Note: the PDK is modified. The flow below ran on ASAP7 with modified .lib files, in which the cells' delays, pin capacitances and power were randomly rescaled. The results are therefore not those of the original ASAP7. The other PDK files (.lef, .gds, wire RC) are unchanged.

File: src/rtl/axi_stream_arb_mux.sv
// rtl/axi_stream_arb_mux.sv - N-channel packet-aware round-robin stream mux with registered output.
// Optional AXIS_MUX_EXT_SEL_EN adds an external channel select used while idle.
module axi_stream_arb_mux #(
  parameter  int N_CH    = 4,
  parameter  int DATA_WD = 8,
  localparam int CH_WD   = $clog2(N_CH)
) (
  input  logic                    clk,
  input  logic                    rst,
`ifdef AXIS_MUX_EXT_SEL_EN
  input  logic [CH_WD-1:0]        ext_sel,
  input  logic                    ext_sel_en,
`endif
  input  logic [N_CH-1:0]         s_valid,
  input  logic [N_CH*DATA_WD-1:0] s_data,
  input  logic [N_CH-1:0]         s_last,
  output logic [N_CH-1:0]         s_ready,
  output logic                    m_valid,
  output logic [DATA_WD-1:0]      m_data,
  output logic                    m_last,
  output logic [CH_WD-1:0]        m_chan,
  input  logic                    m_ready
);

  typedef enum logic {IDLE, LOCKED} state_t;

  state_t             state;
  logic [CH_WD-1:0]   ptr;
  logic [CH_WD-1:0]   lock_idx;
  logic               lock_ext;

  logic [CH_WD-1:0]   rr_gnt;
  logic               rr_hit;
  logic [CH_WD-1:0]   gnt;
  logic               gnt_ok;
  logic               use_ext;
  logic               can_acc;
  logic               xfer;
  logic [DATA_WD-1:0] sel_data;
  logic               sel_last;
  int                 idx;

  function automatic logic [CH_WD-1:0] next_ch(input logic [CH_WD-1:0] c);
    // Explicit wrap so non-power-of-2 channel counts work.
    if (int'(c) == N_CH - 1) return '0;
    return c + 1'b1;
  endfunction

  // Descending scan: the last hit written is the nearest channel at or after ptr.
  always_comb begin
    rr_gnt = '0;
    rr_hit = 1'b0;
    idx    = 0;
    for (int k = N_CH - 1; k >= 0; k--) begin
      idx = int'(ptr) + k;
      if (idx >= N_CH) idx = idx - N_CH;
      if (s_valid[idx]) begin
        rr_gnt = CH_WD'(idx);
        rr_hit = 1'b1;
      end
    end
  end

  always_comb begin
    use_ext = 1'b0;
    gnt     = rr_gnt;
    gnt_ok  = rr_hit;
    if (state == LOCKED) begin
      gnt    = lock_idx;
      gnt_ok = 1'b1;
    end
`ifdef AXIS_MUX_EXT_SEL_EN
    else if (ext_sel_en) begin
      use_ext = 1'b1;
      gnt     = ext_sel;
      gnt_ok  = (int'(ext_sel) < N_CH);
    end
`endif
  end

  assign can_acc = !m_valid || m_ready;

  always_comb begin
    s_ready = '0;
    if (!rst && gnt_ok && can_acc) s_ready[gnt] = 1'b1;
  end

  assign xfer     = |(s_valid & s_ready);
  assign sel_data = s_data[int'(gnt)*DATA_WD +: DATA_WD];
  assign sel_last = s_last[gnt];

  always_ff @(posedge clk or posedge rst) begin
    if (rst) begin
      state    <= IDLE;
      ptr      <= '0;
      lock_idx <= '0;
      lock_ext <= 1'b0;
      m_valid  <= 1'b0;
      m_data   <= '0;
      m_last   <= 1'b0;
      m_chan   <= '0;
    end else if (xfer) begin
      m_valid <= 1'b1;
      m_data  <= sel_data;
      m_last  <= sel_last;
      m_chan  <= gnt;
      if (state == IDLE) begin
        if (!sel_last) begin
          state    <= LOCKED;
          lock_idx <= gnt;
          lock_ext <= use_ext;
        end else if (!use_ext) begin
          ptr <= next_ch(gnt);
        end
      end else if (sel_last) begin
        state <= IDLE;
        if (!lock_ext) ptr <= next_ch(lock_idx);
      end
    end else if (can_acc) begin
      m_valid <= 1'b0;
    end
  end

endmodule
File: config.mk
export PLATFORM = asap7
export DESIGN_NAME = axi_stream_arb_mux
export DESIGN_NICKNAME = d
export VERILOG_FILES = /design/src/rtl/axi_stream_arb_mux.sv
export SDC_FILE = /design/constraint.sdc
export NUM_CORES = 1
export LEC_CHECK = 0
export ABC_AREA = 1
export BUFFER_PORTS_ARGS = -buffer_cell BUFx2_ASAP7_75t_R
export CORE_MARGIN = 1
export CORE_UTILIZATION = 35
export CORNER = WC
export CTS_BUF_LIST = BUFx8_ASAP7_75t_R
export CTS_CLUSTER_DIAMETER = 15
export CTS_CLUSTER_SIZE = 25
export DETAILED_ROUTE_END_ITERATION = 16
export GPL_ROUTABILITY_DRIVEN = 0
export MAX_ROUTING_LAYER = M5
export PLACE_DENSITY = 0.59
export SYNTH_ARGS = -nofsm -noshare
export SYNTH_HDL_FRONTEND = slang
export SYNTH_SLANG_ARGS = --single-unit
export WC_NLDM_LIB_FILES = /design/modified/asap7sc7p5t_AO_RVT_SS_nldm_211120.lib /design/modified/asap7sc7p5t_INVBUF_RVT_SS_nldm_220122.lib /design/modified/asap7sc7p5t_OA_RVT_SS_nldm_211120.lib /design/modified/asap7sc7p5t_SIMPLE_RVT_SS_nldm_211120.lib /design/modified/asap7sc7p5t_SEQ_RVT_SS_nldm_220123.lib
File: constraint.sdc
# times in ps, capacitances in fF
create_clock -name clk -period 1030 [get_ports clk]
set_input_delay 103 -clock clk [delete_from_list [all_inputs] [get_ports clk]]
set_output_delay 103 -clock clk [all_outputs]
set_load 5 [all_outputs]
File: asap7_excerpts/config.mk
# Some lines of asap7/config.mk
# The design's config.mk overrides what is set with ?=.
export DONT_USE_CELLS          = *x1p*_ASAP7* *xp*_ASAP7*
export DONT_USE_CELLS          += SDF* ICG*
export IO_PLACER_H             ?= M4
export IO_PLACER_V             ?= M5
export PLACE_DENSITY ?= 0.60
export MIN_ROUTING_LAYER       ?= M2
export MIN_CLK_ROUTING_LAYER   ?= M4
export MAX_ROUTING_LAYER       ?= M7
File: asap7_excerpts/tech.lef
# Some lines of asap7/lef/asap7_tech_1x_201209.lef
LAYER M2
  TYPE ROUTING ;
  DIRECTION HORIZONTAL ;
  WIDTH 0.018 ;
  PITCH 0.045 0.036 ;
END M2
LAYER M3
  TYPE ROUTING ;
  DIRECTION VERTICAL ;
  PITCH 0.036 ;
  WIDTH 0.018 ;
END M3
LAYER M4
  TYPE ROUTING ;
  DIRECTION HORIZONTAL ;
  PITCH 0.048 ;
  WIDTH 0.024 ;
END M4
LAYER M5
  TYPE ROUTING ;
  DIRECTION VERTICAL ;
  PITCH 0.048 ;
  WIDTH 0.024 ;
END M5
LAYER M6
  TYPE ROUTING ;
  DIRECTION HORIZONTAL ;
  PITCH 0.064 ;
  WIDTH 0.032 ;
END M6
LAYER M7
  TYPE ROUTING ;
  DIRECTION VERTICAL ;
  PITCH 0.064 ;
  WIDTH 0.032 ;
  TYPE ROUTING ;
  DIRECTION VERTICAL ;
END M7
# Some lines of asap7/lef/asap7sc7p5t_28_R_1x_220121a.lef
SITE asap7sc7p5t
  CLASS CORE ;
  SIZE 0.054 BY 0.270 ;
END asap7sc7p5t
File: asap7_excerpts/setRC.tcl
# Some lines of asap7/setRC.tcl
# Resistance in kohm and capacitance in fF, per um of wire. Final timing uses extracted values instead.
set_layer_rc -layer M2 -resistance 4.62311E-02 -capacitance 1.84542E-01
set_layer_rc -layer M3 -resistance 3.63251E-02 -capacitance 1.53955E-01
set_layer_rc -layer M4 -resistance 2.03083E-02 -capacitance 1.89434E-01
set_layer_rc -layer M5 -resistance 1.93005E-02 -capacitance 1.71593E-01
set_layer_rc -layer M6 -resistance 1.18619E-02 -capacitance 1.76146E-01
set_layer_rc -layer M7 -resistance 1.25311E-02 -capacitance 1.47030E-01
set_wire_rc -signal -resistance 3.23151E-02 -capacitance 1.73323E-01
set_wire_rc -clock -resistance 5.13971E-02 -capacitance 1.44549E-01
File: asap7_excerpts/modified/cells.lib
/* modified .lib (not the original values) */
/* Excerpt of the modified library that the flow read. It holds, for a selection of cell families,
   the type with the most total area after synthesis of run 1. It also covers part of the worst
   setup path after synthesis of run 1. Some of that path's arcs have their delay table, with only
   the index points near the path's slews and loads. The other tables are samples, cut to their
   first index points. All files have the units and conditions of the first. Other cells, attributes
   and tables are omitted. */
/* /design/modified/asap7sc7p5t_AO_RVT_SS_nldm_211120.lib (modified) */
library (asap7sc7p5t_AO_RVT_SS_nldm_211120) {
  delay_model : table_lookup;
  capacitive_load_unit (1,ff);
  leakage_power_unit : "1pW";
  time_unit : "1ps";
  voltage_unit : "1V";
  nom_voltage : 0.63;
  lu_table_template (delay_template_7x7_x1) {
    variable_1 : input_net_transition;
    variable_2 : total_output_net_capacitance;
  }
  power_lut_template (power_template_7x7_x1) {
    variable_1 : input_transition_time;
    variable_2 : total_output_net_capacitance;
  }
  cell (AOI21x1_ASAP7_75t_R) {
    area : 0.11664;
    pin (Y) {
      direction : output;
      function : "(!A1 * !B) + (!A2 * !B)";
      max_capacitance : 23.04;
      timing () {
        related_pin : "A2";
        timing_sense : negative_unate;
        timing_type : combinational;
        cell_fall (delay_template_7x7_x1) {
          index_1 ("10, 20, 40, 80, 160");
          index_2 ("0.72, 1.44, 2.88, 5.76");
          values ( \
            "14.2194, 17.9818, 25.422, 40.146", \
            "17.2073, 21.0983, 28.5616, 43.328", \
            "21.8082, 26.373, 34.6939, 49.5566", \
            "28.5723, 34.4303, 44.4277, 61.5219", \
            "37.6212, 45.5778, 58.8484, 80.2141" \
          );
        }
      }
    }
    pin (A1) {
      direction : input;
      capacitance : 0.895621;
    }
    pin (A2) {
      direction : input;
      capacitance : 0.770256;
    }
    pin (B) {
      direction : input;
      capacitance : 0.927724;
    }
  }
  cell (AOI22x1_ASAP7_75t_R) {
    area : 0.1458;
    leakage_power () {
      value : 1619.09;
    }
    pin (Y) {
      direction : output;
      function : "(!A1 * !B1) + (!A1 * !B2) + (!A2 * !B1) + (!A2 * !B2)";
      max_capacitance : 46.08;
      internal_power () {
        related_pin : "B2";
        when : "(!A1 * !A2 * B1)";
        rise_power (power_template_7x7_x1) {
          index_1 ("5, 10, 20");
          index_2 ("0.72, 1.44, 2.88");
          values ( \
            "0.224535, 0.226005, 0.227219", \
            "0.221426, 0.223381, 0.225723", \
            "0.217564, 0.219723, 0.222614" \
          );
        }
      }
    }
    pin (A1) {
      direction : input;
      capacitance : 0.859261;
    }
    pin (A2) {
      direction : input;
      capacitance : 0.976218;
    }
    pin (B1) {
      direction : input;
      capacitance : 0.783981;
    }
    pin (B2) {
      direction : input;
      capacitance : 0.903365;
    }
  }
}
/* /design/modified/asap7sc7p5t_INVBUF_RVT_SS_nldm_220122.lib (modified) */
library (asap7sc7p5t_INVBUF_RVT_SS_nldm_211120) {
  lu_table_template (delay_template_7x7_x1) {
    variable_1 : input_net_transition;
    variable_2 : total_output_net_capacitance;
  }
  cell (BUFx6f_ASAP7_75t_R) {
    area : 0.1458;
    leakage_power () {
      value : 3451.2;
    }
    pin (Y) {
      direction : output;
      function : "A";
      max_capacitance : 184.32;
      timing () {
        related_pin : "A";
        timing_sense : positive_unate;
        timing_type : combinational;
        cell_fall (delay_template_7x7_x1) {
          index_1 ("20, 40, 80");
          index_2 ("5.76, 11.52, 23.04");
          values ( \
            "35.7337, 42.0003, 53.095", \
            "43.3968, 49.6305, 60.6856", \
            "54.9276, 61.5333, 72.8433" \
          );
        }
      }
    }
    pin (A) {
      direction : input;
      capacitance : 1.26474;
    }
  }
  cell (INVx1_ASAP7_75t_R) {
    area : 0.04374;
    leakage_power () {
      value : 629.371;
    }
    pin (Y) {
      direction : output;
      function : "!A";
      max_capacitance : 46.08;
      timing () {
        related_pin : "A";
        timing_sense : negative_unate;
        timing_type : combinational;
        cell_rise (delay_template_7x7_x1) {
          index_1 ("5, 10");
          index_2 ("0.72, 1.44, 2.88");
          values ( \
            "13.0162, 19.1565, 31.2811", \
            "15.3342, 21.5169, 33.6553" \
          );
        }
      }
    }
    pin (A) {
      direction : input;
      capacitance : 0.694519;
    }
  }
}
/* /design/modified/asap7sc7p5t_OA_RVT_SS_nldm_211120.lib (modified) */
library (asap7sc7p5t_OA_RVT_SS_nldm_211120) {
  lu_table_template (delay_template_7x7_x1) {
    variable_1 : input_net_transition;
    variable_2 : total_output_net_capacitance;
  }
  cell (OAI21x1_ASAP7_75t_R) {
    area : 0.11664;
    leakage_power () {
      value : 1374.63;
    }
    pin (Y) {
      direction : output;
      function : "(!A1 * !A2) + (!B)";
      max_capacitance : 46.08;
      timing () {
        related_pin : "A2";
        timing_sense : negative_unate;
        timing_type : combinational;
        cell_fall (delay_template_7x7_x1) {
          index_1 ("10, 20, 40, 80");
          index_2 ("1.44, 2.88");
          values ( \
            "20.0694, 28.2119", \
            "23.5425, 31.6464", \
            "29.3205, 38.4256", \
            "38.2359, 49.2206" \
          );
        }
      }
    }
    pin (A1) {
      direction : input;
      capacitance : 0.966546;
    }
    pin (A2) {
      direction : input;
      capacitance : 0.821905;
    }
    pin (B) {
      direction : input;
      capacitance : 1.09751;
    }
  }
}
/* /design/modified/asap7sc7p5t_SIMPLE_RVT_SS_nldm_211120.lib (modified) */
library (asap7sc7p5t_SIMPLE_RVT_SS_nldm_211120) {
  lu_table_template (delay_template_7x7_x1) {
    variable_1 : input_net_transition;
    variable_2 : total_output_net_capacitance;
  }
  power_lut_template (power_template_7x7_x1) {
    variable_1 : input_transition_time;
    variable_2 : total_output_net_capacitance;
  }
  cell (AND3x1_ASAP7_75t_R) {
    area : 0.08748;
    leakage_power () {
      value : 1176.08;
    }
    pin (Y) {
      direction : output;
      function : "(A * B * C)";
      max_capacitance : 46.08;
    }
    pin (A) {
      direction : input;
      capacitance : 0.482828;
    }
    pin (B) {
      direction : input;
      capacitance : 0.449797;
    }
    pin (C) {
      direction : input;
      capacitance : 0.449102;
    }
  }
  cell (AND4x1_ASAP7_75t_R) {
    area : 0.10206;
    pin (Y) {
      direction : output;
      function : "(A * B * C * D)";
      max_capacitance : 46.08;
      timing () {
        related_pin : "A";
        timing_sense : positive_unate;
        timing_type : combinational;
        cell_rise (delay_template_7x7_x1) {
          index_1 ("20, 40, 80");
          index_2 ("1.44, 2.88");
          values ( \
            "42.6866, 52.2458", \
            "47.6743, 57.1383", \
            "56.327, 66.0199" \
          );
        }
      }
    }
    pin (A) {
      direction : input;
      capacitance : 0.486694;
    }
    pin (B) {
      direction : input;
      capacitance : 0.449628;
    }
    pin (C) {
      direction : input;
      capacitance : 0.446432;
    }
    pin (D) {
      direction : input;
      capacitance : 0.463303;
    }
  }
  cell (NAND2x1_ASAP7_75t_R) {
    area : 0.08748;
    leakage_power () {
      value : 469.154;
    }
    pin (Y) {
      direction : output;
      function : "(!A) + (!B)";
      max_capacitance : 46.08;
    }
    pin (A) {
      direction : input;
      capacitance : 0.804662;
    }
    pin (B) {
      direction : input;
      capacitance : 0.804266;
    }
  }
  cell (NAND2x2_ASAP7_75t_R) {
    area : 0.1458;
    pin (Y) {
      direction : output;
      function : "(!A) + (!B)";
      max_capacitance : 92.16;
      timing () {
        related_pin : "A";
        timing_sense : negative_unate;
        timing_type : combinational;
        cell_rise (delay_template_7x7_x1) {
          index_1 ("20, 40, 80");
          index_2 ("1.44, 2.88, 5.76");
          values ( \
            "29.0264, 35.9185, 49.4456", \
            "38.7514, 46.6983, 60.5323", \
            "52.0644, 63.0062, 80.8275" \
          );
        }
      }
    }
    pin (A) {
      direction : input;
      capacitance : 1.55836;
    }
    pin (B) {
      direction : input;
      capacitance : 1.66253;
    }
  }
  cell (NOR2x1_ASAP7_75t_R) {
    area : 0.08748;
    leakage_power () {
      value : 1041.45;
    }
    pin (Y) {
      direction : output;
      function : "(!A * !B)";
      max_capacitance : 46.08;
      timing () {
        related_pin : "B";
        timing_sense : negative_unate;
        timing_type : combinational;
        cell_rise (delay_template_7x7_x1) {
          index_1 ("10, 20, 40, 80");
          index_2 ("0.72, 1.44, 2.88, 5.76");
          values ( \
            "13.9005, 18.8101, 28.3959, 47.3159", \
            "17.0092, 21.8845, 31.5397, 50.4631", \
            "21.108, 27.6678, 38.0691, 56.9755", \
            "26.1788, 34.8064, 48.8859, 70.3735" \
          );
        }
      }
      internal_power () {
        related_pin : "B";
        rise_power (power_template_7x7_x1) {
          index_1 ("5, 10");
          index_2 ("0.72, 1.44");
          values ( \
            "0.139669, 0.141702", \
            "0.135924, 0.138363" \
          );
        }
      }
    }
    pin (A) {
      direction : input;
      capacitance : 0.977813;
    }
    pin (B) {
      direction : input;
      capacitance : 0.99388;
    }
  }
  cell (OR2x2_ASAP7_75t_R) {
    area : 0.08748;
    leakage_power () {
      value : 1068.67;
    }
    pin (Y) {
      direction : output;
      function : "(A) + (B)";
      max_capacitance : 92.16;
      timing () {
        related_pin : "A";
        timing_sense : positive_unate;
        timing_type : combinational;
        cell_rise (delay_template_7x7_x1) {
          index_1 ("5, 10");
          index_2 ("1.44, 2.88, 5.76");
          values ( \
            "41.0823, 49.4388, 64.5634", \
            "44.0479, 52.3965, 67.5687" \
          );
        }
      }
    }
    pin (A) {
      direction : input;
      capacitance : 0.539259;
    }
    pin (B) {
      direction : input;
      capacitance : 0.554976;
    }
  }
  cell (TIEHIx1_ASAP7_75t_R) {
    area : 0.04374;
    leakage_power () {
      value : 0.496549;
    }
    pin (H) {
      direction : output;
      function : "1";
    }
  }
  cell (XNOR2x2_ASAP7_75t_R) {
    area : 0.16038;
    leakage_power () {
      value : 2951.96;
    }
    pin (Y) {
      direction : output;
      function : "(A * B) + (!A * !B)";
      max_capacitance : 92.16;
      timing () {
        related_pin : "A";
        timing_sense : positive_unate;
        timing_type : combinational;
        when : "B";
        cell_rise (delay_template_7x7_x1) {
          index_1 ("5, 10, 20");
          index_2 ("1.44, 2.88, 5.76");
          values ( \
            "27.0698, 32.0655, 40.6972", \
            "28.1932, 33.1907, 41.8233", \
            "30.4073, 35.3957, 44.031" \
          );
        }
      }
    }
    pin (A) {
      direction : input;
      capacitance : 0.974366;
    }
    pin (B) {
      direction : input;
      capacitance : 0.927494;
    }
  }
}
/* /design/modified/asap7sc7p5t_SEQ_RVT_SS_nldm_220123.lib (modified) */
library (asap7sc7p5t_SEQ_RVT_SS_nldm_220123) {
  lu_table_template (delay_template_7x7) {
    variable_1 : input_net_transition;
    variable_2 : total_output_net_capacitance;
  }
  power_lut_template (passive_power_template_7x1) {
    variable_1 : input_transition_time;
  }
  cell (DFFASRHQNx1_ASAP7_75t_R) {
    area : 0.37908;
    leakage_power () {
      value : 1801.98;
    }
    pin (QN) {
      direction : output;
      function : "IQN";
      max_capacitance : 46.08;
      timing () {
        related_pin : "CLK";
        timing_sense : non_unate;
        timing_type : rising_edge;
        cell_fall (delay_template_7x7) {
          index_1 ("5, 10");
          index_2 ("1.44, 2.88");
          values ( \
            "95.0803, 110.128", \
            "97.0447, 112.095" \
          );
        }
      }
    }
    pin (CLK) {
      direction : input;
      capacitance : 0.507759;
      internal_power () {
        when : "(!D * !RESETN * !SETN * !QN)";
        rise_power (passive_power_template_7x1) {
          index_1 ("5, 10, 20");
          values ( \
            "0.214391, 0.212803, 0.210288" \
          );
        }
      }
    }
    pin (D) {
      direction : input;
      capacitance : 0.617539;
    }
    pin (RESETN) {
      direction : input;
      capacitance : 0.823709;
    }
    pin (SETN) {
      direction : input;
      capacitance : 1.2009;
    }
    ff (IQN,IQNN) {
      clear : "!SETN";
      clocked_on : "CLK";
      next_state : "!D";
      preset : "!RESETN";
    }
  }
}
(results with the modified .lib)
# After elaboration in Yosys (flattened, before gate mapping)
# Cells that the tools add are included.
[totals] register_bits=17 input_bits=43 wordCells=91
[op_classes] addsub=9 order_cmp=10 n_eq_ne=2 n_shift=1 muxes=49 bitwise=3 reduce_logical=10
[op_table] operator="less-than comparator 32 x 4 -> 1 bit, second input constant" n=4
[op_table] operator="two-way mux 32 bit" n=4
[op_table] operator="variable part select 32 x 6 -> 8 bit" n=1
[op_table] operator="two-way mux 1 bit" n=26
[op_table] operator="two-way mux 2 bit" n=12
[op_table] operator="subtractor 3 x 3 -> 4 bit, second input constant" n=3
[op_table] operator="binary-select mux 1 bit (select 2 bit)" n=5
[op_table] operator="greater-or-equal comparator 3 bit, second input constant" n=3
[op_table] operator="adder 2 x 2 -> 3 bit, second input constant" n=2
[op_table] operator="adder 2 x 1 -> 2 bit, second input constant" n=2
[op_table] operator="AND 4 bit" n=1
[op_table] operator="== test 2 x 1 -> 1 bit, second input constant" n=2
[op_table] operator="two-way mux 4 bit" n=1
[op_table] operator="OR reduction 4 bit" n=1
[op_table] operator="subtractor 2 x 3 -> 4 bit, second input constant" n=1
[op_table] operator="adder 2 x 1 -> 3 bit, second input constant" n=1
[op_table] operator="greater-or-equal comparator 2 x 3 -> 1 bit, second input constant" n=1
[op_table] operator="logical AND 1 bit" n=3
[op_table] operator="less-than comparator 2 x 3 -> 1 bit, second input constant" n=1
[op_table] operator="AND reduction 3 bit" n=1
[op_table] operator="demux 1 bit (select 2 bit)" n=1
[op_table] operator="greater-or-equal comparator 2 x 1 -> 1 bit, second input constant" n=1
[op_table] operator="logical NOT 1 bit" n=2
[op_table] operator="NOT 1 bit" n=2
[op_table] operator="other kinds (3)" n=3

# Depth between registers and ports, before layout
# Gate-level depths: netlist of run 1.
[depth] ltp_word=22 ltp_mapped=14

# Least setup slack after synthesis of run 1
# Ideal clock, no wire load.
[synth_path] path_kind="register -> register" start="register ptr[0]" end="register lock_idx[0]" setup_time_ps=37.2 t_arrival_ps=622.2 setup_slack_ps=370.6 stages_incl_launch_ff=15 path_buffers=2 synth_period_minus_slack_ps=659.4 cell_sequence="DFFASRHQNx1 BUFx6f NOR2x1 OAI21x1 NAND2x1 AOI21x1 NOR2x1 AOI21x1 NOR2x1 AND4x1 NOR2x2 NAND2x2 BUFx6f AOI21x1 NOR2x2"
[synth_via] elab_chain_cells=19
[synth_lines] item="start: declaration" line="28" text="logic [CH_WD-1:0] ptr;"
[synth_lines] item="start signal: assignment" line="113" text="ptr <= next_ch(gnt);"
[synth_lines] item="start signal: assignment" line="117" text="if (!lock_ext) ptr <= next_ch(lock_idx);"
[synth_lines] item="adder 2 x 2 -> 3 bit" line="55" text="idx = int'(ptr) + k;"
[synth_lines] item="subtractor 3 x 3 -> 4 bit / greater-or-equal comparator 3 bit (equally long branches)" line="56" text="if (idx >= N_CH) idx = idx - N_CH;"
[synth_lines] item="two-way mux 32 bit" line="56"
[synth_lines] item="binary-select mux 1 bit (select 2 bit)" line="57" text="if (s_valid[idx]) begin"
[synth_lines] item="two-way mux 1 bit (implied by the code) (2 in a row)" line="57"
[synth_lines] item="two-way mux 2 bit (4 in a row)" line="57"
[synth_lines] item="two-way mux 2 bit" line="68" text="if (state == LOCKED) begin"
[synth_lines] item="less-than comparator 2 x 3 -> 1 bit (implied by the code) / greater-or-equal comparator 2 x 1 -> 1 bit (equally long branches)" line="85" text="if (!rst && gnt_ok && can_acc) s_ready[gnt] = 1'b1;"
[synth_lines] item="logical AND 1 bit (implied by the code)" line="85"
[synth_lines] item="two-way mux 1 bit (implied by the code)" line="85"
[synth_lines] item="demux 1 bit (select 2 bit)" line="85"
[synth_lines] item="two-way mux 4 bit" line="85"
[synth_lines] item="AND 4 bit" line="88" text="assign xfer = |(s_valid & s_ready);"
[synth_lines] item="OR reduction 4 bit" line="88"
[synth_lines] item="AND reduction 3 bit (no source line)"
[synth_lines] item="end signal: assignment" line="110" text="lock_idx <= gnt;"
[synth_lines] item="end: declaration" line="29" text="logic [CH_WD-1:0] lock_idx;"
# Parallel ways exist; a longest one is shown, timed or not. The select of a mux whose other input is x is not followed.
# A chain may end at the register's enable or synchronous reset.

# Final worst setup path of run 1
[layout_path] start="register ptr[0]" end="register m_chan[1]"
[layout_via] elab_chain_cells=18
[layout_lines] item="adder 2 x 2 -> 3 bit" line="55"
[layout_lines] item="subtractor 3 x 3 -> 4 bit / greater-or-equal comparator 3 bit (equally long branches)" line="56"
[layout_lines] item="two-way mux 32 bit" line="56"
[layout_lines] item="binary-select mux 1 bit (select 2 bit)" line="57"
[layout_lines] item="two-way mux 1 bit (implied by the code) (2 in a row)" line="57"
[layout_lines] item="two-way mux 2 bit (4 in a row)" line="57"
[layout_lines] item="two-way mux 2 bit" line="68"
[layout_lines] item="less-than comparator 2 x 3 -> 1 bit (implied by the code) / greater-or-equal comparator 2 x 1 -> 1 bit (equally long branches)" line="85"
[layout_lines] item="logical AND 1 bit (implied by the code)" line="85"
[layout_lines] item="two-way mux 1 bit (implied by the code)" line="85"
[layout_lines] item="demux 1 bit (select 2 bit)" line="85"
[layout_lines] item="two-way mux 4 bit" line="85"
[layout_lines] item="AND 4 bit" line="88"
[layout_lines] item="OR reduction 4 bit" line="88"
[layout_lines] item="end signal: assignment" line="106" text="m_chan <= gnt;"
[layout_lines] item="end: declaration" line="21" text="output logic [CH_WD-1:0] m_chan,"
# Parallel ways exist; a longest one is shown, timed or not. The select of a mux whose other input is x is not followed.

# Use of the excerpt's cells after synthesis of run 1
[synth_cell_usage] lib_cell="DFFASRHQNx1" n=17 total_area_um2=6.444
[synth_cell_usage] lib_cell="NOR2x1" n=24 total_area_um2=2.100
[synth_cell_usage] lib_cell="AOI22x1" n=12 total_area_um2=1.750
[synth_cell_usage] lib_cell="NAND2x1" n=18 total_area_um2=1.575
[synth_cell_usage] lib_cell="AND3x1" n=16 total_area_um2=1.400
[synth_cell_usage] lib_cell="INVx1" n=31 total_area_um2=1.356
[synth_cell_usage] lib_cell="AOI21x1" n=11 total_area_um2=1.283
[synth_cell_usage] lib_cell="OAI21x1" n=10 total_area_um2=1.166
[synth_cell_usage] lib_cell="AND4x1" n=4 total_area_um2=0.408
[synth_cell_usage] lib_cell="BUFx6f" n=2 total_area_um2=0.292
[synth_cell_usage] lib_cell="XNOR2x2" n=1 total_area_um2=0.160
[synth_cell_usage] lib_cell="NAND2x2" n=1 total_area_um2=0.146
[synth_cell_usage] lib_cell="OR2x2" n=1 total_area_um2=0.087
[synth_cell_usage] lib_cell="TIEHIx1" n=1 total_area_um2=0.044
[synth_cell_usage] lib_cell="types not in the excerpt (11)" n=42 total_area_um2=4.301
[synth_cell_usage] lib_cell="all cells" n=191 total_area_um2=22.512

# Worst setup path after synthesis of run 1, arc by arc
# Ideal clock, no wire load.
[synth_launch] path_kind="register -> register" launch_clk_at_ps=0.0
[synth_arcs] lib_cell="DFFASRHQNx1" arc="CLK -> QN" edge_in_out="rise -> fall" input_transition_ps=0.0 fanout=4 output_load_fF=2.73 cell_delay_ps=106.6 out_arrival_ps=106.6
[synth_arcs] lib_cell="BUFx6f" arc="A -> Y" edge_in_out="fall -> fall" input_transition_ps=62.0 fanout=10 output_load_fF=8.51 cell_delay_ps=52.8 out_arrival_ps=159.4
[synth_arcs] lib_cell="NOR2x1" arc="A -> Y" edge_in_out="fall -> rise" input_transition_ps=25.7 fanout=2 output_load_fF=1.30 cell_delay_ps=24.2 out_arrival_ps=183.6
[synth_arcs] lib_cell="OAI21x1" arc="A2 -> Y" edge_in_out="rise -> fall" input_transition_ps=28.1 fanout=2 output_load_fF=1.87 cell_delay_ps=28.4 out_arrival_ps=212.0
[synth_arcs] lib_cell="NAND2x1" arc="A -> Y" edge_in_out="fall -> rise" input_transition_ps=54.8 fanout=2 output_load_fF=1.82 cell_delay_ps=57.0 out_arrival_ps=269.0
[synth_arcs] lib_cell="AOI21x1" arc="A2 -> Y" edge_in_out="rise -> fall" input_transition_ps=65.6 fanout=1 output_load_fF=0.99 cell_delay_ps=28.2 out_arrival_ps=297.2
[synth_arcs] lib_cell="NOR2x1" arc="B -> Y" edge_in_out="fall -> rise" input_transition_ps=30.8 fanout=1 output_load_fF=0.77 cell_delay_ps=19.6 out_arrival_ps=316.8
[synth_arcs] lib_cell="AOI21x1" arc="A2 -> Y" edge_in_out="rise -> fall" input_transition_ps=24.5 fanout=4 output_load_fF=3.07 cell_delay_ps=30.9 out_arrival_ps=347.7
[synth_arcs] lib_cell="NOR2x1" arc="B -> Y" edge_in_out="fall -> rise" input_transition_ps=49.6 fanout=10 output_load_fF=4.60 cell_delay_ps=52.3 out_arrival_ps=400.1
[synth_arcs] lib_cell="AND4x1" arc="A -> Y" edge_in_out="rise -> rise" input_transition_ps=78.4 fanout=1 output_load_fF=1.83 cell_delay_ps=58.6 out_arrival_ps=458.7
[synth_arcs] lib_cell="NOR2x2" arc="A -> Y" edge_in_out="rise -> fall" input_transition_ps=34.5 fanout=4 output_load_fF=3.36 cell_delay_ps=28.3 out_arrival_ps=487.0
[synth_arcs] lib_cell="NAND2x2" arc="A -> Y" edge_in_out="fall -> rise" input_transition_ps=32.2 fanout=6 output_load_fF=3.60 cell_delay_ps=45.9 out_arrival_ps=532.9
[synth_arcs] lib_cell="BUFx6f" arc="A -> Y" edge_in_out="rise -> rise" input_transition_ps=56.6 fanout=10 output_load_fF=6.56 cell_delay_ps=45.8 out_arrival_ps=578.7
[synth_arcs] lib_cell="AOI21x1" arc="A2 -> Y" edge_in_out="rise -> fall" input_transition_ps=25.6 fanout=1 output_load_fF=1.88 cell_delay_ps=24.9 out_arrival_ps=603.6
[synth_arcs] lib_cell="NOR2x2" arc="A -> Y" edge_in_out="fall -> rise" input_transition_ps=35.4 fanout=1 output_load_fF=0.62 cell_delay_ps=18.5 out_arrival_ps=622.2
[synth_capture] t_arrival_ps=622.2 required_time_ps=992.8 setup_slack_ps=370.6

(results with the modified .lib)
==> flow_metrics.tcl, run 1 <==
set metrics [dict create \
    run_status "complete, no violations" \
    grt_max_degree 18 \
    crit_path_start "ptr[0]" \
    tightest_slew_ps 192 \
    track_usage_pct 8.00 \
    period_needed_ps 834 \
    antenna_left 0 \
    cts-root-buf "BUFx8" \
    nFillCells 392 \
    reg2reg_to "m_chan[1]" \
    grt_pass1_wl_um 793 \
    syn_area_per_cell_um2 0.118 \
    cts_buffer_depth 2 \
    core_area_um2 62.6 \
    reg2reg_depth 11 \
    die_width_um 10.0 \
    rows 29 \
    grt_pass1_vias 1829 \
    reg2reg_from "ptr[0]" \
    fmaxAchievable_ghz 1.20 \
    cp.required_ps 1070 \
    internal-power_uw 81.6 \
    cts_resized 0 \
    hpwl_um 421 \
    dr.pass1.iters 2 \
    max-cap-violations 0 \
    routed_wirelength_um 496 \
    yosysTopAreaCell "DFFASRHQNx1" \
    post-route-util_pct 46.8 \
    r2r_slack_ps 196 \
    wire_per_inst_um 1.54 \
    syn_inst 191 \
    hold_ws_ps 89.5 \
    initial_core_util_pct 36.0 \
    ir_drop_mv 1.61 \
    cts_inserted_buffers 3 \
    yosysTopAreaCellShare_pct 28.6 \
    startpoint_type "flip-flop" \
    syn2layout_area_growth_pct 30.0 \
    yosysWarnings 1 \
    finalNetCount 309 \
    pin_count 59 \
    ys_seq_area_share_pct 28.6 \
    cts_tree "done" \
    switchingPower_uw 90.6 \
    synth.distinct_cells 25 \
    skew_ps 2.46 \
    endpoint "m_chan[1]" \
    post-cts-setup-buffers 0 \
    io_buffers 58 \
    cp.arrival_ps 874 \
    p_seq_share_pct 19.6 \
    fin_crit_sh_pct 81.0 \
    dieArea_um2 100 \
    power_density_mw_per_mm2 5890 \
    path_class "reg2reg" \
    power_frac_comb_pct 72.0 \
    switching_share_pct 52.6 \
    rsz0062_at_grt "false" \
    setup_viol 0 \
    clock_latency_ps 70 \
    finalMaxSlewViolations 0 \
    drt_iter0_drc 31 \
    netlist_area_um2 22.5 \
    hold_path_class "in2reg" \
    synth_area_leaders "DFFASRHQNx1 29%, NOR2x1 9.3%, AOI22x1 7.8%" \
    cts.clk_slew.worst_paths_ps 24 \
    hold_viol 0 \
    die_h_um 10.0 \
    totalPowerFinal_uw 172 \
    grt_overflow 0 \
    drive_above_1_share_pct 36.2 \
    critPathMaxFanout 15 \
    synth_seq_cells 17 \
    slew_headroom_pct 40.1 \
    drc_errors 0 \
    leakage_nw 177 \
    cts_num_sinks 17 \
    antenna_cells 0 \
    fin_setup_tns_ps 0 \
    vias_per_cell 5.76 \
    via_count 1862 \
    cts-htree-levels 1 \
    cts_hold_buf 0 \
    crit_path_end_kind "flip-flop" \
    pwr-share-clk_pct 8.4 \
]
[power groups by stage]
stage	clock network, mW	registers [mW]	logic, mW
finish	0.0144	0.0338	0.124
global route	0.0151	0.0343	0.131
detailed placement	0	0.0343	0.125
floorplan	0	0.0313	0.109
global placement	0	0.0342	0.125
CTS	0.0147	0.0339	0.125
[kinds of logic (layout without fill, tap and decap cells)]
logic type | Yosys count | after routing | synth area share (%)
simple gates | 87 | 87 | 36.8
compound gates | 45 | 45 | 23.9
buf+inv | 39 | 97 | 9.07
flops | 17 | 17 | 28.6
xor+xnor | 2 | 2 | 1.42
other cells | 1 | 17 | 0.194
[registers in the layout, indices dropped and copies added, names as in the netlist]
signal	flops
m_chan	2
lock_idx	2
m_data	8
m_valid	1
state	1
ptr	2
m_last	1
[per-stage QoR]
| stage | std cells | setup WS [ps] | cell area, µm² |
|---|---|---|---|
| after detailed placement | 319 | 196 | 28.7 |
| after global routing | 323 | 160 | 29.3 |
| after global placement | 319 | 206 | 28.7 |
| after CTS | 323 | 192 | 29.3 |
| after floorplan | 207 | 371 | 23.2 |
| final | 323 | 196 | 29.3 |
[worst min-delay path by stage]
| stage | from | end | cells past startpoint |
|---|---|---|---|
| 2_1_floorplan | m_data[2] | m_data[2] | 2 |
| 3_3_place_gp | m_data[2] | m_data[2] | 2 |
| 3_5_place_dp | m_data[2] | m_data[2] | 2 |
| 4_1_cts | m_ready | m_valid | 4 |
| 5_1_grt | m_ready | m_valid | 4 |
| 6_report | m_ready | m_valid | 4 |
[cell usage after synthesis, drive strengths merged]
cell and count:
INV 34, NOR2 28, NAND2 19, DFFASRHQN 17, AND3 16, AND2 14
AOI22 12, AOI21 11, AO21 10, OAI21 10, BUF 5, AND4 4
NOR3 3, OA21 2, AND5 1, NAND3 1, OR2 1, TIEHI 1
XNOR2 1, XOR2 1
[worst max-delay path, stage by stage (launching register included)]
cell         delay (ps)
DFFASRHQNx1         171
INVx1                91
AO21x1               60
AND2x2               31
NOR2x1               31
INVx1                29
OAI21x1              52
OAI21x1              73
NOR3x1               42
NOR2x2               49
NAND2x2              92
OA21x2               77
[cells in the final DEF (no fill, tap or decap), types with 7 or more instances in the layout]
cell type,Yosys,routed
AND2x2,14,14
AND3x1,16,16
AO21x2,7,7
AOI21x1,11,11
AOI22x1,12,12
BUFx2,3,59
DFFASRHQNx1,17,17
INVx1,31,32
NAND2x1,18,18
NOR2x1,24,24
OAI21x1,10,10
TIEHIx1,1,17
[layout make-up]
type	instances	area, µm²	area share (%)
Tap cell	58	1.69	5.78
Tie cell	17	0.744	2.54
Timing Repair Buffer	59	4.30	14.7
Clock buffer	3	0.525	1.79
Multi-Input combinational cell	134	14.0	47.8
Clock inverter	1	0.0437	0.149
Inverter	34	1.53	5.23
Sequential cell	17	6.44	22.0
[routing by layer]
layer	vias up	track usage, %	routed length (µm)
M1	751	-	-
M2	971	13.2	188
M3	97	12.5	236
M4	43	1.63	30
M5	0	2.64	41
M6	0	-	0
M7	-	-	0
No activity file was read; power rests on OpenSTA's default activity.
==> run 2: changes to the inputs <==
==> constraint.sdc (replaced) <==
# times in ps, capacitances in fF
create_clock -name clk -period 850 [get_ports clk]
set_input_delay 85 -clock clk [delete_from_list [all_inputs] [get_ports clk]]
set_output_delay 85 -clock clk [all_outputs]
set_load 5 [all_outputs]
(results with the modified .lib)
==> run 2 against run 1 <==
Against the previous run: flip-flop and latch count stayed put; utilization is 0.49 points higher; register-to-register slack worse by 140 ps; maximum frequency is 5.6% higher; global-route usage is 0.57 points higher; via count is 2.7% higher.
==> flow_metrics.tcl, run 2 (same netlist as run 1, synthesis figures left out) <==
set metrics [dict create \
    drc_errors 0 \
    use_m3_pct 12.9 \
    grt-busiest-layer "M2" \
    reg2reg_to "m_chan[1]" \
    multiInputGateArea_um2 14.0 \
    largest_reg_flops 8 \
    post-cts-setup-buffers 0 \
    hold_viol 0 \
    cp.required_ps 891 \
    reg2reg_from "ptr[0]" \
    antenna_left 0 \
    ir_drop_mv 2.08 \
    period_needed_ps 790 \
    design_area_um2 29.6 \
    skew_ps 2.93 \
    startpoint_type "flip-flop" \
    grt_overflow 0 \
    totalPowerFinal_uw 214 \
    cts-htree-levels 1 \
    cts_inserted_buffers 3 \
    fmaxAchievable_ghz 1.27 \
    cts_resized 0 \
    cts_hold_buf 0 \
    final_common_cell "BUFx2" \
    cts_buffer_depth 2 \
    wire_per_inst_um 1.58 \
    max-cap-violations 0 \
    post-place-cells 323 \
    vias_per_cell 5.85 \
    endpoint "m_chan[1]" \
    hold_path_class "in2async" \
    tightest_slew_ps 166 \
    rsz0062_at_grt "false" \
    m4_usage_pct 2.29 \
    finalNetCount 313 \
    core_area_um2 62.6 \
    crit_path_start "ptr[0]" \
    via_count 1913 \
    rows 29 \
    antenna_cells 0 \
    initial_core_util_pct 36.0 \
    routed_wirelength_um 518 \
    cp.arrival_ps 831 \
    die_h_um 10.0 \
    cts-root-buf "BUFx8" \
    die_width_um 10.0 \
    run_status "complete, no violations" \
    grt_use_m2_pct 14.4 \
    leakage_nw 180 \
    grt_max_degree 16 \
    clock_latency_ps 71 \
    r2r_slack_ps 60 \
    critPathMaxFanout 15 \
    nFillCells 366 \
    fin_crit_sh_pct 92.9 \
    power_density_mw_per_mm2 7250 \
    dpl_cell_area_um2 29.0 \
    slew_headroom_pct 48.2 \
    final_cell_mix "63 x BUFx2, 31 x INVx1, 24 x NOR2x1, 18 x NAND2x1" \
    regArea_um2 6.44 \
    path_class "reg2reg" \
    cts_num_sinks 17 \
    stdcell_count 327 \
    drive_above_1_share_pct 37.5 \
    grt_pass1_vias 1889 \
    cts.clk_slew.worst_paths_ps 26 \
    dr.pass1.iters 2 \
    hold_ws_ps 46.0 \
    track_usage_pct 8.57 \
    cts_tree "done" \
    io_buffers 58 \
    dieArea_um2 100 \
    syn2layout_area_growth_pct 31.3 \
    reg2reg_depth 11 \
    hpwl_um 434 \
    regMostFlops "m_data" \
    pin_count 59 \
    drt_iter0_drc 23 \
    crit_path_end_kind "flip-flop" \
    finalMaxSlewViolations 0 \
    fin_setup_tns_ps 0 \
    grt_pass1_wl_um 846 \
    setup_viol 0 \
]
## run 2: changes by cell type in the layout (fill, tap and decap cells not counted), sizes merged
cell	previous run	this run
BUF	62	66
## run 2: how the worst min path moves through the flow
stage	end	from	slack, ps
4_1_cts	ptr[0]	rst	46
5_1_grt	ptr[0]	rst	50
2_1_floorplan	m_data[2]	m_data[2]	110
3_3_place_gp	m_data[2]	m_data[2]	116
6_report	ptr[0]	rst	46
3_5_place_dp	m_data[2]	m_data[2]	114
## run 2: layer usage
layer	vias to the layer above	wire length, µm
M1	759	-
M2	997	197
M3	116	234
M4	41	46
M5	0	39
M6	0	0
M7	-	0
## run 2: power breakdown
group,leakage [nW],internal (mW),switching [mW]
sequential,18.5,0.0331,0.00765
clock,6.67,0.0111,0.00725
combinational,155,0.0574,0.0976
total,180,0.102,0.113
## run 2: cell type report
cell class                 instances  area share (%)
tie                               17            2.51
multi-input combinational        134            47.3
tap                               58            5.72
clock buffer                       3            1.78
inverter                          34            5.18
timing repair buffer              63            15.5
clock inverter                     1           0.197
sequential                        17            21.8
## run 2: critical path, cell delays in order (launching register included)
cell         delay (ps)
DFFASRHQNx1         159
INVx1                68
AO21x1               56
AND2x2               31
NOR2x1               29
INVx1                29
OAI21x1              53
OAI21x1              72
NOR3x1               41
NOR2x2               48
NAND2x2              92
OA21x2               77
## run 2: metrics by stage
| stage | util [%] | worst slack [ps] |
|---|---|---|
| after CTS | 47.3 | 63.7 |
| after global placement | 46.3 | 81.2 |
| after global routing | 47.3 | 25.9 |
| after detailed placement | 46.3 | 65.7 |
| final | 47.3 | 60.5 |
| after floorplan | - | 191 |
==> run 3: changes to the inputs <==
--- a/config.mk
+++ b/config.mk
@@ -16,7 +16,7 @@
 export DETAILED_ROUTE_END_ITERATION = 16
 export GPL_ROUTABILITY_DRIVEN = 0
 export MAX_ROUTING_LAYER = M5
-export PLACE_DENSITY = 0.59
+export PLACE_DENSITY = 0.58
 export SYNTH_ARGS = -nofsm -noshare
 export SYNTH_HDL_FRONTEND = slang
 export SYNTH_SLANG_ARGS = --single-unit
(results with the modified .lib)
==> run 3 against run 2 <==
Against the previous run: clock power hardly changed; utilization is 0.12 points lower; via count is 3.4% lower; clock skew is 1.2 ps lower; critical endpoint unchanged.
==> flow_metrics.tcl, run 3 (same netlist as run 1, synthesis figures left out) <==
set metrics [dict create \
    clock_latency_ps 71 \
    cts-root-buf "BUFx8" \
    rsz0062_at_grt "false" \
    cts_hold_buf 0 \
    crit_path_start "ptr[0]" \
    max-cap-violations 0 \
    wire_per_inst_um 1.54 \
    crit_family "compound AO/OA/AOI/OAI gates" \
    power_density_mw_per_mm2 7220 \
    tightest_slew_ps 142 \
    leakage_nw 180 \
    drc_errors 0 \
    cts_tree "done" \
    reg2reg_from "ptr[0]" \
    setup_viol 0 \
    cts.clk_slew.worst_paths_ps 25 \
    finalMaxSlewViolations 0 \
    cts_buffer_depth 2 \
    path_class "reg2reg" \
    pin_count 59 \
    ir_drop_mv 1.59 \
    drt_iter0_drc 16 \
    slew_headroom_pct 55.6 \
    rows 29 \
    pre_cts_slack_ps 82.5 \
    worstPathCellList "BUFx2 > AND2x2 > OAI21x1 > OAI21x1 > INVx1 > OAI21x1 > AOI21x1 > OAI21x1 > NOR3x1 > NOR2x2 > NAND2x2 > OA21x2" \
    antenna_left 0 \
    critPathMaxStageDelay_ps 101 \
    initial_core_util_pct 36.0 \
    final_cell_mix "62 x BUFx2, 31 x INVx1, 24 x NOR2x1, 18 x NAND2x1" \
    post-cts-setup-buffers 0 \
    io_buffers 58 \
    final_common_cell "BUFx2" \
    layout_setup_ws_ps 81.3 \
    hpwl_um 424 \
    cts_inserted_buffers 3 \
    run_status "complete, no violations" \
    grt_overflow 0 \
    drive_above_1_share_pct 37.3 \
    dr.pass1.iters 2 \
    routed_wirelength_um 502 \
    crit_path_end_kind "flip-flop" \
    track_usage_pct 8.17 \
    largest_reg_flops 8 \
    period_needed_ps 769 \
    hold_path_class "in2async" \
    finalNetCount 312 \
    critPathMaxFanout 15 \
    cp.arrival_ps 811 \
    fin_crit_sh_pct 90.4 \
    dieArea_um2 100 \
    via_count 1848 \
    skew_ps 1.77 \
    path_buf_inv 2 \
    grt_pass1_wl_um 805 \
    syn2layout_area_growth_pct 31.0 \
    grt_max_degree 16 \
    fmaxAchievable_ghz 1.30 \
    die_h_um 10.0 \
    r2r_slack_ps 81 \
    crit_top_cell "OAI21x1" \
    cts_resized 0 \
    cp.required_ps 892 \
    hold_ws_ps 30.7 \
    nFillCells 358 \
    hold_viol 0 \
    vias_per_cell 5.67 \
    grt_pass1_vias 1826 \
    regMostFlops "m_data" \
    cp_slowest_cell "DFFASRHQNx1" \
    die_width_um 10.0 \
    antenna_cells 0 \
    cts-htree-levels 1 \
    startpoint_type "flip-flop" \
    core_area_um2 62.6 \
    totalPowerFinal_uw 213 \
    fin_setup_tns_ps 0 \
    cts_num_sinks 17 \
]
## run 3: cell types whose count changed in the layout (fill, tap and decap cells not counted), sizes merged
cell,before,now
BUF,66,65
## run 3: power by group
group / total, mW / switching (mW) / internal, mW
sequential: 0.0389 / 0.00583 / 0.0331
combinational: 0.155 / 0.0987 / 0.0567
clock: 0.0185 / 0.00744 / 0.0111
total: 0.213 / 0.112 / 0.101
## run 3: area by class of cell
class / instances / area (µm²) / area share (%)
timing repair buffer: 62 / 4.52 / 15.3
clock buffer: 3 / 0.525 / 1.78
tap: 58 / 1.69 / 5.73
multi-input combinational: 134 / 14.0 / 47.4
clock inverter: 1 / 0.0583 / 0.198
sequential: 17 / 6.44 / 21.8
tie: 17 / 0.744 / 2.52
inverter: 34 / 1.53 / 5.19
## run 3: routing by layer
metal	track usage (%)	part of all wire (%)	vias up	wire (µm)
M1	-	-	757	-
M2	14.0	40	951	201
M3	12.1	46	98	231
M4	1.80	6.8	42	34
M5	2.77	7.0	0	35
M6	-	0	0	0
M7	-	0	-	0
## run 3: path summary, 6_finish.rpt
check,endpoint,depth (start not counted)
worst max-delay path,m_chan[1],12
worst min-delay path,m_last,2
worst max register to register,m_chan[1],12
worst min register to register,m_data[4],2
max in group asynchronous,ptr[0],3
min in group clk,m_valid,4
## run 3: per-stage QoR
stage               cells  area, µm²  utilization (%)
finish                326       29.5             47.1
detailed placement    322       28.9             46.2
floorplan             207       23.2                -
global placement      322       28.9             46.2
CTS                   326       29.5             47.1
global route          326       29.5             47.1
